## src/rtl/game_pkg.sv

```systemverilog
// Shared game types and constants: FSM encoding, datapath widths and sprite timing.
package game_pkg;

  localparam int unsigned SCORE_W = 16;
  localparam int unsigned FRAME_W = 12;
  localparam int unsigned LIVES_W = 2;
  localparam int unsigned OVL_W   = 8;
  localparam int unsigned INV_W   = 12;

  // Screen and sprite geometry consumed by the sprite layer.
  localparam int unsigned GAME_H_ACTIVE = 640;
  localparam int unsigned GAME_V_ACTIVE = 480;
  localparam int unsigned GAME_SPRITE_W = 32;
  localparam int unsigned GAME_SPRITE_H = 32;

  typedef enum logic [2:0] {
    ST_IDLE     = 3'd0,
    ST_PLAY     = 3'd1,
    ST_HIT      = 3'd2,
    ST_DEAD     = 3'd3,
    ST_FINISHED = 3'd4
  } game_state_e;

endpackage

```

## src/rtl/sync_edge.sv

```systemverilog
// Two-flop synchronizer followed by a registered rising-edge detector.
module sync_edge (
  input  logic i_clk,
  input  logic i_rst_n,
  input  logic i_async,
  output logic o_rise
);

  logic r_meta;
  logic r_sync;
  logic r_prev;
  logic r_rise;

  always_ff @(posedge i_clk or negedge i_rst_n) begin
    if (!i_rst_n) begin
      r_meta <= 1'b0;
      r_sync <= 1'b0;
      r_prev <= 1'b0;
      r_rise <= 1'b0;
    end else begin
      r_meta <= i_async;
      r_sync <= r_meta;
      r_prev <= r_sync;
      r_rise <= r_sync & ~r_prev;
    end
  end

  assign o_rise = r_rise;

endmodule

```

## src/rtl/game_state_ctrl.sv

```systemverilog
// Per-frame collision, lives, score and run-time controller driving sprite status flags.
module game_state_ctrl
  import game_pkg::*;
#(
  parameter int unsigned LIVES          = 3,
  parameter int unsigned COLLIDE_THRESH = 16,
  parameter int unsigned INVULN_FRAMES  = 120,
  parameter int unsigned FINISH_FRAMES  = 3600,
  parameter int unsigned CRUSH_POINTS   = 10
) (
  input  logic               i_clk,
  input  logic               i_rst_n,
  input  logic               i_v_sync,
  input  logic               i_start,
  input  logic               i_penguin_hit,
  input  logic               i_obstacle_hit_left,
  input  logic               i_obstacle_hit_right,
  input  logic               i_crushed_left,
  input  logic               i_crushed_right,
  output logic               o_is_dead,
  output logic               o_is_finished,
  output logic               o_invuln,
  output logic [LIVES_W-1:0] o_lives,
  output logic [SCORE_W-1:0] o_score,
  output logic [FRAME_W-1:0] o_frames_left,
  output logic [2:0]         o_state
);

  localparam int unsigned SUM_W = SCORE_W + 1;

  game_state_e        r_state;
  logic [LIVES_W-1:0] r_lives;
  logic [SCORE_W-1:0] r_score;
  logic [FRAME_W-1:0] r_frames_left;
  logic [OVL_W-1:0]   r_ovl_cnt;
  logic [INV_W-1:0]   r_inv_cnt;
  logic               r_is_dead;
  logic               r_is_finished;
  logic               r_invuln;

  game_state_e        w_state_nxt;
  logic [LIVES_W-1:0] w_lives_nxt;
  logic [SCORE_W-1:0] w_score_nxt;
  logic [FRAME_W-1:0] w_frames_nxt;
  logic [OVL_W-1:0]   w_ovl_nxt;
  logic [INV_W-1:0]   w_inv_nxt;
  logic               w_frame;
  logic               w_crush_l;
  logic               w_crush_r;
  logic               w_active;
  logic               w_overlap;
  logic               w_collide;
  logic               w_fatal;
  logic [1:0]         w_crush_n;
  logic [SUM_W-1:0]   w_score_sum;

  sync_edge u_sync_vsync (
    .i_clk   (i_clk),
    .i_rst_n (i_rst_n),
    .i_async (i_v_sync),
    .o_rise  (w_frame)
  );

  sync_edge u_sync_crush_l (
    .i_clk   (i_clk),
    .i_rst_n (i_rst_n),
    .i_async (i_crushed_left),
    .o_rise  (w_crush_l)
  );

  sync_edge u_sync_crush_r (
    .i_clk   (i_clk),
    .i_rst_n (i_rst_n),
    .i_async (i_crushed_right),
    .o_rise  (w_crush_r)
  );

  // Next-state and datapath decisions; a frame event closes the current frame.
  always_comb begin
    w_state_nxt  = r_state;
    w_lives_nxt  = r_lives;
    w_score_nxt  = r_score;
    w_frames_nxt = r_frames_left;
    w_ovl_nxt    = r_ovl_cnt;
    w_inv_nxt    = r_inv_cnt;

    w_active    = (r_state == ST_PLAY) || (r_state == ST_HIT);
    w_overlap   = i_penguin_hit & (i_obstacle_hit_left | i_obstacle_hit_right);
    w_collide   = (r_state == ST_PLAY) && (32'(r_ovl_cnt) >= COLLIDE_THRESH);
    w_fatal     = w_frame && w_collide && (r_lives <= LIVES_W'(1));
    w_crush_n   = {1'b0, w_crush_l} + {1'b0, w_crush_r};
    w_score_sum = SUM_W'(r_score) + SUM_W'(w_crush_n) * SUM_W'(CRUSH_POINTS);

    if (!w_active) begin
      if (i_start) begin
        w_state_nxt  = ST_PLAY;
        w_lives_nxt  = LIVES_W'(LIVES);
        w_score_nxt  = '0;
        w_frames_nxt = FRAME_W'(FINISH_FRAMES);
        w_ovl_nxt    = '0;
        w_inv_nxt    = '0;
      end
    end else begin
      if (w_overlap && (r_ovl_cnt != '1)) begin
        w_ovl_nxt = r_ovl_cnt + OVL_W'(1);
      end

      if (w_frame) begin
        // Overlap on the event cycle belongs to the frame that is starting.
        w_ovl_nxt    = w_overlap ? OVL_W'(1) : '0;
        w_frames_nxt = (r_frames_left == '0) ? '0 : r_frames_left - FRAME_W'(1);
        if (w_collide) begin
          if (r_lives <= LIVES_W'(1)) begin
            w_lives_nxt = '0;
            w_state_nxt = ST_DEAD;
          end else begin
            w_lives_nxt = r_lives - LIVES_W'(1);
            w_state_nxt = ST_HIT;
            w_inv_nxt   = INV_W'(INVULN_FRAMES);
          end
        end else if (r_state == ST_HIT) begin
          if (r_inv_cnt <= INV_W'(1)) begin
            w_inv_nxt   = '0;
            w_state_nxt = ST_PLAY;
          end else begin
            w_inv_nxt = r_inv_cnt - INV_W'(1);
          end
        end
        if (!w_fatal && (w_frames_nxt == '0)) begin
          w_state_nxt = ST_FINISHED;
        end
      end

      if (!w_fatal && (w_crush_n != 2'd0)) begin
        w_score_nxt = w_score_sum[SUM_W-1] ? '1 : w_score_sum[SCORE_W-1:0];
      end
    end
  end

  always_ff @(posedge i_clk or negedge i_rst_n) begin
    if (!i_rst_n) begin
      r_state       <= ST_IDLE;
      r_lives       <= LIVES_W'(LIVES);
      r_score       <= '0;
      r_frames_left <= FRAME_W'(FINISH_FRAMES);
      r_ovl_cnt     <= '0;
      r_inv_cnt     <= '0;
      r_is_dead     <= 1'b0;
      r_is_finished <= 1'b0;
      r_invuln      <= 1'b0;
    end else begin
      r_state       <= w_state_nxt;
      r_lives       <= w_lives_nxt;
      r_score       <= w_score_nxt;
      r_frames_left <= w_frames_nxt;
      r_ovl_cnt     <= w_ovl_nxt;
      r_inv_cnt     <= w_inv_nxt;
      r_is_dead     <= (w_state_nxt == ST_DEAD);
      r_is_finished <= (w_state_nxt == ST_FINISHED);
      r_invuln      <= (w_state_nxt == ST_HIT);
    end
  end

  assign o_is_dead     = r_is_dead;
  assign o_is_finished = r_is_finished;
  assign o_invuln      = r_invuln;
  assign o_lives       = r_lives;
  assign o_score       = r_score;
  assign o_frames_left = r_frames_left;
  assign o_state       = r_state;

endmodule
```

## config.mk

```make
export PLATFORM = asap7
export DESIGN_NAME = game_state_ctrl
export DESIGN_NICKNAME = d
export VERILOG_FILES = /design/src/rtl/game_pkg.sv /design/src/rtl/sync_edge.sv /design/src/rtl/game_state_ctrl.sv
export SDC_FILE = /design/constraint.sdc
export NUM_CORES = 1
export LEC_CHECK = 0
export BUFFER_PORTS_ARGS = -buffer_cell BUFx2_ASAP7_75t_R
export CELL_PAD_IN_SITES_DETAIL_PLACEMENT = 0
export CELL_PAD_IN_SITES_GLOBAL_PLACEMENT = 1
export CORE_UTILIZATION = 35
export CORNER = WC
export CTS_CLUSTER_DIAMETER = 10
export DETAILED_ROUTE_END_ITERATION = 10
export PLACE_DENSITY = 0.6
export SLEW_MARGIN = 20
export SYNTH_ARGS = -nofsm -noshare
export SYNTH_HDL_FRONTEND = slang
export SYNTH_SLANG_ARGS = --single-unit
```

## constraint.sdc

```tcl
# times in ps, capacitances in fF
create_clock -name i_clk -period 1020 [get_ports i_clk]
set_input_delay 204 -clock i_clk [delete_from_list [all_inputs] [get_ports i_clk]]
set_output_delay 204 -clock i_clk [all_outputs]
set_load 2 [all_outputs]
```

Yosys cells after proc, flatten, opt, wreduce, memory -nomap -nowiden
Cells that the tools add are included.
- flip-flop bits (word level): 68
- bits in latches: 0
- bits in writable memories: 0
- bits in read-only memories: 0
- input port bits: 9
- output and inout port bits: 36
- word-level logic and storage cells: 101
- memories: 0
- add/subtract/negate cells: 6
- $mul: 1
- div/mod/pow operators: 0
- magnitude comparators: 3
- equality and inequality tests: 12
- shift-type cells: 0
- multiplexer cells: 33
- bitwise operators: 8
- reductions and logical operators: 17
- operators with widths (cell ; count):
    two-way mux 12 bit ; 11
    two-way mux 16 bit ; 4
    two-way mux 8 bit ; 4
    zero test 12 bit ; 2
    subtractor 12 x 1 -> 12 bit (second input constant) ; 2
    two-way mux 3 bit ; 7
    adder 16 x 6 -> 17 bit ; 1
    less-or-equal comparator 12 x 1 -> 1 bit (second input constant) ; 1
    two-way mux 2 bit ; 5
    == test 3 x 2 -> 1 bit (second input constant) ; 3
    adder 8 x 1 -> 8 bit (second input constant) ; 1
    greater-or-equal comparator 8 x 5 -> 1 bit (second input constant) ; 1
    inequality test 8 bit (second input constant) ; 1
    logical AND 1 bit ; 6
    inequality test 2 x 1 -> 1 bit (second input constant) ; 3
    inequality test 3 x 1 -> 1 bit (second input constant) ; 2
    AND reduction 2 bit ; 3
    multiplier 2 x 3 -> 5 bit (second input constant) ; 1
    AND 1 bit ; 4
    AND reduction 4 bit ; 1
    nonzero test 2 bit ; 2
    == test 3 x 1 -> 1 bit (second input constant) ; 1
    == test 3 bit (second input constant) ; 1
    inequality test 3 bit (second input constant) ; 1
    9 further kinds ; 12

Longest topological paths before layout
Gate-level depths: netlist of run 1.
- depth in word-level cells: 10
- depth in mapped cells: 11
- gate-level depth less buffers: 10

Hierarchy
Synthesis of run 1 repeated with hierarchy kept, for this count alone.
- cells, all modules: 387
- area, all modules: 55.477 um2
- by module, submodules not included (module ; times used ; cells an instance ; area an instance (um2) ; seq. area each (um2)):
    game_state_ctrl ; 1 ; 360 ; 49.834 ; 21.228
    sync_edge ; 3 ; 9 ; 1.881 ; 1.516

Worst setup path after synthesis of run 1
OpenSTA, ideal clock, no wires.
- path type: reg-to-reg
- start point: reg u_sync_crush_l.r_rise, in the netlist u_sync_crush_l.o_rise
- end point: reg r_score[0], in the netlist o_score[0]
- arrival: 652.5 ps
- path slack: 333.5 ps
- cell stages (with the launch flop): 12
- clock period less this slack: 686.5 ps
- cell sequence: DFFASRHQNx1 -> FAx1 -> NAND2x1 -> FAx1 -> FAx1 -> OR3x2 -> OR3x1 -> OR3x1 -> OR4x2 -> NOR2x2 -> BUFx6f -> AO21x2
- word-level cells in the longest chain between the ends: 6
- elaborated cells between the ends (all ways): 10
- classes of those cells: add/sub (2); mul (1); eq/ne (1); mux (3); reduce/logical (3)
- ends and longest elaborated chain (item ; RTL line ; RTL):
    start: declaration ; sync_edge.sv:12 ; logic r_rise;
    start signal: assignment ; sync_edge.sv:24 ; r_rise <= r_sync & ~r_prev;
    adder 1 x 1 -> 2 bit * ; game_state_ctrl.sv:91 ; w_crush_n = {1'b0, w_crush_l} + {1'b0, w_crush_r};
    multiplier 2 x 3 -> 5 bit ; game_state_ctrl.sv:92 ; w_score_sum = SUM_W'(r_score) + SUM_W'(w_crush_n) * SUM_W'(CRUSH_POINTS);
    adder 16 x 6 -> 17 bit ; game_state_ctrl.sv:92 ;
    two-way mux 16 bit ; game_state_ctrl.sv:135 ; w_score_nxt = w_score_sum[SUM_W-1] ? '1 : w_score_sum[SCORE_W-1:0];
    two-way mux 16 bit ; game_state_ctrl.sv:134 ; if (!w_fatal && (w_crush_n != 2'd0)) begin
    two-way mux 16 bit ; game_state_ctrl.sv:94 ; if (!w_active) begin
    end signal: assignment ; game_state_ctrl.sv:154 ; r_score <= w_score_nxt;
    end: declaration ; game_state_ctrl.sv:33 ; logic [SCORE_W-1:0] r_score;
Every way passes the cells marked *; elsewhere a longest branch is shown, timed or not. The select of a mux whose other input is x is not followed.
A chain may end at the register's enable or synchronous reset.

Final worst setup path of run 1
- start point: reg u_sync_crush_l.r_rise, in the netlist u_sync_crush_l.o_rise
- end point: reg r_score[4], in the netlist o_score[4]
The elaborated chain is that of the path after synthesis.

==> results.py, run 1 <==
metrics = {
    "status": {
        "outcome": "completed",
    },
    "power_and_ir_drop": {
        "p_clk_frac": 0.204,
        "leakage_nw": 666.2,
        "switchingPower_w": 0.00009116,
        "swShare": 0.4024,
        "totalPowerFinal_w": 0.0002265,
        "pwr-share-comb": 0.441,
        "power_density_mw_per_mm2": 3465,
        "seqPwrFrac": 0.355,
        "p_int_w": 0.0001347,
        "peakVddDrop_mv": 1.062,
    },
    "routing": {
        "first_pass_iters": 4,
        "routed_wl_um": 1073,
        "postRouteAntennaNets": 0,
        "vias": 3770,
        "vias_per_cell": 6.500,
        "routedWlPerCell_um": 1.850,
        "drc": 0,
        "initialDrtViolationCount": 115,
    },
    "critical_path": {
        "worstSetupPathType": "register to register",
        "start_kind": "register",
        "crit_fanout": 12,
        "crit_required_ps": 1083,
        "timing.rr.start": "u_sync_crush_l.o_rise",
        "r2r_end": "o_score[4]",
        "ff2ff_setup_slack_ps": 295,
        "crit_path_end": "o_score[4]",
        "reg2regPathDepth": 10,
        "end_kind": "register",
        "critPathArrivalTime_ps": 788,
        "crit_path_start": "u_sync_crush_l.o_rise",
    },
    "logic_synthesis": {
        "synth_top_area_cell": "DFFASRHQNx1",
        "synth_area_um2": 55.81,
        "syn_inst": 375,
        "synth_warnings": 1,
        "synth.most_common_cell": "DFFASRHQNx1",
        "synth_commonest_cells": "68 x DFFASRHQNx1, 48 x INVx1, 20 x AND3x1, 20 x OA21x2, 19 x OR3x1",
        "synth_top_area_share": 0.4619,
        "synth_area_leaders": "DFFASRHQNx1 46%, INVx1 3.8%, OA21x2 3.7%",
        "dominantRegCellSynth": "DFFASRHQNx1",
        "async_reset_ff_frac": 1.000,
        "synthDistinctLibCells": 47,
        "post_synth.cell_area_avg_um2": 0.1488,
        "yosysSeqAreaShare": 0.4619,
        "ys_ff_latch": 68,
    },
    "cells_and_area": {
        "fillers": 836,
        "fin_nets": 495,
        "drive_above_1_share": 0.3033,
        "design_area_um2": 65.38,
        "syn_to_final_growth_pct": 17.14,
        "final_cell_count_no_fill": 580,
        "n_antenna_cell": 0,
    },
    "clock_network": {
        "cts_setup_buffers": 0,
        "htree_levels": 3,
        "cts_sinks": 68,
        "root_buffer": "BUFx4",
        "path_clk_slew_ps": 35,
        "cts_buffers": 9,
        "clkLatencyLatePin_ps": 92,
        "cts_resized": 0,
        "clock_path_buffers": 2,
        "cts_tree": "done",
        "cts_hold_buf": 0,
    },
    "global_routing": {
        "grt_pass1_vias": 3534,
        "track_usage": 0.06452,
        "grt_pass1_wl_um": 1745,
        "grt_remaining_overflow": 0,
        "use_m2": 0.1478,
        "grt_max_degree": 46,
        "grt_use_m3": 0.1258,
        "grt-busiest-layer": "M2",
        "use_m4": 0.01824,
    },
    "floorplan": {
        "num_rows": 46,
        "io_pins": 45,
        "dieArea_um2": 213.9,
        "dieHeight_um": 14.63,
        "core_area_um2": 156.3,
        "start_util": 0.3572,
        "die_w_um": 14.63,
    },
    "sta": {
        "worstMarginPinSlew_ps": 167.3,
        "slew_viol_final": 0,
        "fmax_mhz": 1379,
        "setup-violations-final": 0,
        "finalCritPeriodShare": 0.7108,
        "tns_ps": 0,
        "rsz0062_at_grt": "false",
        "post-route-min-period_ps": 725.0,
        "finalHoldViolCount": 0,
        "relSlewSlack": 0.4773,
        "skew_ps": 6.764,
    },
    "worst_hold_path": {
        "min_path_type": "register to register",
        "min_path_cells": 1,
    },
    "place": {
        "dp_hpwl_um": 771.3,
        "place_area_um2": 63.01,
        "placed_cells": 562,
        "portBuffers": 44,
        "gp_congestion": 0.5403,
    },
    "run": {
        "maxCapViolations": 0,
    },
}
-- cell type report --
| type | count | area, um2 | share of cell area |
|---|---|---|---|
| multi-input cells | 239 | 26.05 | 0.3985 |
| well taps | 92 | 2.683 | 0.04103 |
| flip-flops and latches | 68 | 25.78 | 0.3943 |
| inverters | 50 | 2.216 | 0.03390 |
| clock inverters | 2 | 0.1604 | 0.002453 |
| tie cells | 68 | 2.974 | 0.04550 |
| clock buffers | 14 | 1.677 | 0.02565 |
| repair buffers | 47 | 3.835 | 0.05865 |
-- worst max-delay path: stages, from the launching register on --
cell and delay [ps]:
DFFASRHQNx1 128, FAx1 75, NAND2x1 32, FAx1 47
FAx1 47, OR3x2 69, OR3x1 52, OR3x1 58
OR4x2 96, NOR2x2 51, AO21x2 41
-- cells by family after synthesis --
group,Yosys count,synth area share
adder cells (fa/ha/maj),3,0.01097
other,1,0.0007837
AO/OA/AOI/OAI,97,0.2017
flip-flops,68,0.4619
buffers and inverters,67,0.07053
XOR/XNOR,12,0.03474
AND/OR/NAND/NOR,127,0.2194
-- worst min path at each step --
| stage | start | to | slack, ps |
|---|---|---|---|
| floorplan | u_sync_crush_l.r_meta | u_sync_crush_l.r_sync | 67 |
| global placement | u_sync_crush_r.r_meta | u_sync_crush_r.r_sync | 67 |
| detailed placement | u_sync_crush_l.r_meta | u_sync_crush_l.r_sync | 68 |
| CTS | u_sync_crush_l.r_meta | u_sync_crush_l.r_sync | 68 |
| global route | u_sync_crush_r.r_meta | u_sync_crush_r.r_sync | 69 |
| finish | u_sync_crush_l.r_sync | u_sync_crush_l.r_prev | 67 |
-- sequential cells by signal (all words and copies together) (netlist names) --
register and flops:
u_sync_crush_r.o_rise 1, u_sync_vsync.o_rise 1, o_is_dead 1, o_frames_left 12, o_is_finished 1, u_sync_crush_r.r_prev 1
u_sync_crush_r.r_sync 1, u_sync_crush_l.r_sync 1, u_sync_vsync.r_prev 1, u_sync_crush_r.r_meta 1, o_state 3, u_sync_crush_l.r_prev 1
o_score 16, u_sync_vsync.r_sync 1, r_inv_cnt 12, u_sync_crush_l.o_rise 1, o_lives 2, u_sync_crush_l.r_meta 1
o_invuln 1, r_ovl_cnt 8, u_sync_vsync.r_meta 1
-- through the flow --
stage / utilization / setup slack, ps / hold WS [ps]
after CTS: 0.4150 / 291.3 / 67.86
after floorplan: - / 333.5 / 67.23
after detailed placement: 0.4032 / 299.0 / 68.25
after global placement: 0.4032 / 307.1 / 67.22
after global routing: 0.4184 / 265.7 / 69.10
final: 0.4184 / 295.0 / 67.31
-- metal layers --
layer	wire length, um	share of wire	vias to the layer above
M6	0	0	0
M7	0	0	-
M3	518	0.48	155
M5	34	0.032	0
M2	452	0.42	2147
M4	69	0.064	35
M1	-	-	1433
-- power groups by stage --
stage          registers [W]   logic, W  clock network (W)
6_report           0.0000804  0.0000999          0.0000463
3_3_place_gp       0.0000816  0.0000994                  0
4_1_cts            0.0000804   0.000100          0.0000476
5_1_grt            0.0000816   0.000106          0.0000496
3_5_place_dp       0.0000816  0.0000998                  0
2_1_floorplan      0.0000777  0.0000897                  0
-- cell usage in the layout, fill, tap and decap left out, types with 7 or more instances in the layout --
cell type	count
AOI21x1	16
OR2x2	7
NAND2x1	14
OA21x2	20
XNOR2x2	7
TIEHIx1	68
AO21x1	16
BUFx4	9
INVx1	48
AND3x1	20
DFFASRHQNx1	68
NOR2x1	11
OR3x2	7
OAI22x1	7
OAI21x1	14
AND2x2	16
BUFx2	45
OR3x1	19
AND4x1	9
Power figures use the tool's default switching activity.
==> run 2: changes to the inputs <==
ABC_AREA = 1   (was not set)
PLACE_DENSITY = 0.63   (was 0.6)
clock period = 640 ps   (was 1020 ps; I/O delays follow)
==> run 2 against run 1 <==
Compared with the run above: fmax rose by 16%; sequential share of layout area fell by 3.4 points; count of clock-buffer cells in the layout fell by 5; clock skew rose by 0.46 ps; die area rose by 5.7%; clock power rose by 39%; flip-flop and latch count did not move; register-to-register slack got worse by 280 ps; power rose by 74%; via count rose by 7.2%; non-clock buffer count rose by 18; setup slack got worse by 280 ps; critical endpoint is now o_score[1].
==> results.py, run 2 <==
metrics = {
    "place": {
        "gp_congestion": 0.5376,
        "place_area_um2": 68.92,
        "dp_hpwl_um": 842.3,
        "portBuffers": 44,
    },
    "floorplan": {
        "die_w_um": 15.04,
        "start_util": 0.3618,
        "dieHeight_um": 15.04,
        "io_pins": 45,
        "core_area_um2": 164.5,
        "num_rows": 47,
        "dieArea_um2": 226.1,
    },
    "critical_path": {
        "r2r_end": "o_score[1]",
        "crit_required_ps": 704,
        "worstSetupPathType": "register to register",
        "critPathArrivalTime_ps": 688,
        "timing.rr.start": "u_sync_crush_l.o_rise",
        "ff2ff_setup_slack_ps": 16,
        "end_kind": "register",
        "reg2regPathDepth": 13,
        "crit_fanout": 6,
        "start_kind": "register",
    },
    "cells_and_area": {
        "layout_commonest_cell": "INVx1",
        "n_antenna_cell": 0,
        "final_cell_mix": "76 x INVx1, 68 x DFFASRHQNx1, 68 x TIEHIx1, 57 x BUFx2, 36 x NAND2x1",
        "fin_nets": 570,
        "design_area_um2": 71.53,
        "syn_to_final_growth_pct": 20.22,
        "postLayoutCoreUtil": 0.4349,
        "largest_reg_flops": 16,
        "drive_above_1_share": 0.3037,
        "fillers": 889,
    },
    "sta": {
        "setup-violations-final": 0,
        "skew_ps": 7.225,
        "rsz0062_at_grt": "true",
        "slew_viol_final": 0,
        "relSlewSlack": 0.5438,
        "fmax_mhz": 1604,
        "worstMarginPinSlew_ps": 146.0,
        "post-route-min-period_ps": 623.6,
        "finalHoldViolCount": 0,
        "finalCritPeriodShare": 0.9743,
    },
    "power_and_ir_drop": {
        "power_density_mw_per_mm2": 5524,
        "leakage_nw": 742.1,
        "peakVddDrop_mv": 1.419,
    },
    "logic_synthesis": {
        "synthDistinctLibCells": 38,
        "dominantRegCellSynth": "DFFASRHQNx1",
        "post_synth.cell_area_avg_um2": 0.1400,
        "yosysSeqAreaShare": 0.4332,
        "synth_compound_area_frac": 0.1906,
        "synth_adder_area_share": 0.01029,
        "synth_area_leaders": "DFFASRHQNx1 43%, INVx1 5.6%, NAND2x1 5.6%",
        "synth_top_area_share": 0.4332,
        "synth_xor_area_frac": 0.05415,
        "synth_area_um2": 59.50,
        "synth_comb_area_leader": "simple AND/OR/NAND/NOR gates",
        "syn_inst": 425,
        "synth.most_common_cell": "INVx1",
        "synth-simple-area-share": 0.2328,
        "synth_warnings": 1,
        "synth_commonest_cells": "76 x INVx1, 68 x DFFASRHQNx1, 38 x NAND2x1",
        "synth_top_area_cell": "DFFASRHQNx1",
        "async_reset_ff_frac": 1.000,
        "ys_ff_latch": 68,
    },
    "routing": {
        "first_pass_iters": 3,
        "vias": 4040,
        "initialDrtViolationCount": 109,
        "vias_per_cell": 6.149,
        "postRouteAntennaNets": 0,
        "routed_wl_um": 1116,
        "routedWlPerCell_um": 1.699,
        "drc": 0,
    },
    "clock_network": {
        "path_clk_slew_ps": 39,
        "cts_buffers": 9,
        "clkLatencyLatePin_ps": 94,
        "root_buffer": "BUFx4",
        "htree_levels": 3,
        "cts_hold_buf": 0,
        "cts_sinks": 68,
        "clock_path_buffers": 2,
        "cts_tree": "done",
    },
    "worst_hold_path": {
        "min_path_type": "input port to async pin",
    },
    "global_routing": {
        "grt_remaining_overflow": 0,
        "grt_pass1_vias": 3911,
        "grt_pass1_wl_um": 1866,
        "grt_max_degree": 49,
        "track_usage": 0.06408,
    },
    "run": {
        "maxCapViolations": 0,
    },
    "status": {
        "outcome": "completed",
    },
}
## run 2: critical path: stages (launching register included)
cell	delay [ps]
DFFASRHQNx1	116
FAx1	55
NAND2x1	32
FAx1	53
FAx1	48
NOR2x1	29
AND3x2	48
AND3x4	40
AND2x4	32
NAND2x2	18
NOR2x2	28
BUFx6f	37
OA21x2	32
AO21x1	23
## run 2: layout make-up
type	instances	area [um2]	share of cell area
Multi-Input combinational cell	261	29.39	0.4109
Sequential cell	68	25.78	0.3604
Tap cell	94	2.741	0.03832
Timing Repair Buffer	65	5.205	0.07277
Clock buffer	9	0.9185	0.01284
Clock inverter	7	0.6269	0.008765
Tie cell	68	2.974	0.04158
Inverter	85	3.893	0.05442
## run 2: through the flow
| step | power (W) | TNS, ps | hold slack, ps | setup slack, ps | std cells |
|---|---|---|---|---|---|
| final | 0.0003951 | 0 | 29.70 | 16.43 | 657 |
| after global routing | 0.0004149 | -65.36 | 21.51 | -9.364 | 657 |
| after CTS | 0.0003986 | -0.7282 | 25.95 | -0.7282 | 653 |
| after detailed placement | 0.0003332 | -7.129 | 68.27 | -3.333 | 633 |
| after global placement | 0.0003324 | 0 | 68.55 | 8.156 | 633 |
| after floorplan | 0.0003009 | -14.18 | 67.23 | -1.787 | 492 |
## run 2: worst max path at each step
stage | from | to | slack, ps | cells past startpoint
2_1_floorplan | u_sync_crush_l.o_rise | o_score[10] | -2 | 13
3_3_place_gp | u_sync_crush_l.o_rise | o_score[9] | 8 | 13
3_5_place_dp | u_sync_crush_l.o_rise | o_score[11] | -3 | 13
4_1_cts | u_sync_crush_r.o_rise | o_score[0] | -0.7 | 14
5_1_grt | u_sync_crush_l.o_rise | o_score[1] | -9 | 13
6_report | u_sync_crush_l.o_rise | o_score[1] | 16 | 13
## run 2: where the power goes
group          internal (W)  total (W)  leakage, nW  switching [W]
logic             0.0000928   0.000205          573       0.000112
registers          0.000102   0.000126          144      0.0000231
clock network     0.0000246  0.0000643         25.1      0.0000398
## run 2: timing repair
item	CTS	global route
cloned	1	0
setup buffers	3	2
pin swaps	5	11
resized for setup	5	1
setup endpoints to repair	12	13
## run 2: kinds of logic (layout without fill, tap and decap cells)
family	count (synthesis)	count (layout)
other	1	68
xor gates and xnor gates	20	20
and+or+nand+nor	135	135
AOI/OAI and AO/OA	103	103
adders and majority gates	3	3
DFF	68	68
buffers and inverters	95	166
## run 2: routing by layer
| layer | vias up | track usage | routed length, um |
|---|---|---|---|
| M1 | 1550 | - | - |
| M2 | 2272 | 0.1441 | 461 |
| M3 | 175 | 0.1295 | 555 |
| M4 | 43 | 0.01531 | 61 |
| M5 | 0 | 0.02389 | 38 |
| M6 | 0 | 0 | 0 |
| M7 | - | 0 | 0 |
==> run 3: changes to the inputs <==
GPL_TIMING_DRIVEN = 0   (was not set)
==> run 3 against run 2 <==
Compared with the run above: first-iteration DRC count is 38% lower; global-route usage decreased by 0.12 points; setup slack improved by 0.83 ps; fmax rose by 0.13%; critical endpoint is now o_score[0].
==> results.py, run 3 (same netlist as run 2, synthesis figures left out) <==
metrics = {
    "sta": {
        "setup-violations-final": 0,
        "finalHoldViolCount": 0,
        "rsz0062_at_grt": "true",
        "tns_ps": 0,
        "finalCritPeriodShare": 0.9730,
        "worstMarginPinSlew_ps": 125.0,
        "skew_ps": 6.334,
        "post-route-min-period_ps": 622.7,
        "relSlewSlack": 0.6094,
        "fmax_mhz": 1606,
        "slew_viol_final": 0,
    },
    "clock_network": {
        "cts_hold_buf": 0,
        "path_clk_slew_ps": 36,
        "cts_buffers": 9,
        "htree_levels": 3,
        "clkLatencyLatePin_ps": 93,
        "root_buffer": "BUFx4",
        "cts_tree": "done",
        "cts_sinks": 68,
        "clock_path_buffers": 2,
    },
    "routing": {
        "first_pass_iters": 4,
        "postRouteAntennaNets": 0,
        "vias": 3944,
        "routedWlPerCell_um": 1.662,
        "drc": 0,
        "initialDrtViolationCount": 68,
        "vias_per_cell": 6.003,
        "routed_wl_um": 1092,
    },
    "cells_and_area": {
        "n_antenna_cell": 0,
        "final_cell_mix": "76 x INVx1, 68 x DFFASRHQNx1, 68 x TIEHIx1, 58 x BUFx2, 36 x NAND2x1",
        "fin_nets": 570,
        "drive_above_1_share": 0.3037,
        "syn_to_final_growth_pct": 21.29,
        "layout_commonest_cell": "INVx1",
        "regArea_um2": 25.78,
        "fillers": 916,
        "design_area_um2": 72.17,
        "largest_reg_flops": 16,
        "multi_input_area_um2": 29.50,
    },
    "status": {
        "outcome": "completed",
    },
    "floorplan": {
        "dieHeight_um": 15.04,
        "core_area_um2": 164.5,
        "io_pins": 45,
        "start_util": 0.3618,
        "dieArea_um2": 226.1,
        "num_rows": 47,
        "die_w_um": 15.04,
    },
    "critical_path": {
        "crit_required_ps": 701,
        "start_kind": "register",
        "worstSetupPathType": "register to register",
        "crit_fanout": 5,
        "critPathArrivalTime_ps": 684,
        "end_kind": "register",
    },
    "global_routing": {
        "grt_remaining_overflow": 0,
        "track_usage": 0.06287,
        "grt_pass1_wl_um": 1826,
        "grt_max_degree": 29,
        "grt_pass1_vias": 3924,
    },
    "power_and_ir_drop": {
        "leakage_nw": 758.0,
        "totalPowerFinal_w": 0.0004072,
        "power_density_mw_per_mm2": 5642,
        "peakVddDrop_mv": 1.496,
    },
    "run": {
        "maxCapViolations": 0,
    },
    "place": {
        "portBuffers": 44,
        "dp_hpwl_um": 832.8,
        "gp_congestion": 0.5504,
        "place_area_um2": 69.31,
    },
    "worst_hold_path": {
        "min_path_type": "input port to register",
    },
}
[run 3: changes by cell type in the layout (fill, tap and decap cells not counted), sizes merged]
cell	before	now
INV	92	89
BUF	74	77
[run 3: worst max-delay path, stage by stage, from the launching register on]
cell and delay (ps):
DFFASRHQNx1 111, FAx1 48, NAND2x1 37, FAx1 41
FAx1 56, NOR2x1 38, AND3x4 45, AND3x4 38
AND2x4 32, NAND2x2 20, NOR2x2 29, BUFx6f 39
OA21x2 37, OAI21x1 18
[run 3: timing repair]
item | CTS | global route
pin swaps | 6 | 5
gates cloned | 1 | 0
endpoints found under the setup margin | 13 | 12
setup buffers | 5 | 3
resized for setup | 6 | 0
[run 3: layout make-up]
| cell class | instances | share of cell area |
|---|---|---|
| well taps | 94 | 0.03798 |
| plain buffers | 10 | 0.01152 |
| multi-input cells | 261 | 0.4087 |
| tie cells | 68 | 0.04121 |
| clock inverters | 4 | 0.004848 |
| inverters | 85 | 0.05394 |
| flip-flops and latches | 68 | 0.3572 |
| repair buffers | 55 | 0.06384 |
| clock buffers | 12 | 0.02081 |
[run 3: worst paths after layout]
| path | start | to | slack, ps | depth (start not counted) |
|---|---|---|---|---|
| worst min register to register | u_sync_vsync.r_meta | u_sync_vsync.r_sync | 67 | 1 |
| max in group asynchronous | i_rst_n | o_lives[1] | 449 | 3 |
| min in group asynchronous | i_rst_n | o_frames_left[3] | 38 | 1 |
| worst max-delay path | u_sync_crush_r.o_rise | o_score[0] | 17 | 13 |
| worst min-delay path | i_v_sync | u_sync_vsync.r_meta | 30 | 1 |
| worst max register to register | u_sync_crush_r.o_rise | o_score[0] | 17 | 13 |
[run 3: routing by layer]
metal / wire, um / track usage / vias up
M1: - / - / 1550
M5: 37 / 0.02407 / 0
M2: 440 / 0.1350 / 2230
M6: 0 / 0 / 0
M7: 0 / 0 / -
M4: 48 / 0.01618 / 40
M3: 565 / 0.1309 / 124
[run 3: power breakdown]
part	leakage (nW)	switching (W)	total, W	internal (W)
sequential	144	0.0000249	0.000127	0.000102
combinational	582	0.000110	0.000206	0.0000949
clock	32.3	0.0000376	0.0000742	0.0000366
[run 3: per-stage QoR]
step,util,setup WS [ps],std cells,hold WS [ps]
2_1_floorplan,-,-1.787,492,67.23
3_3_place_gp,0.4174,-45.65,630,67.78
3_5_place_dp,0.4215,-46.28,632,67.81
4_1_cts,0.4375,2.222,654,25.84
5_1_grt,0.4388,-10.73,657,21.80
6_report,0.4388,17.26,657,30.44
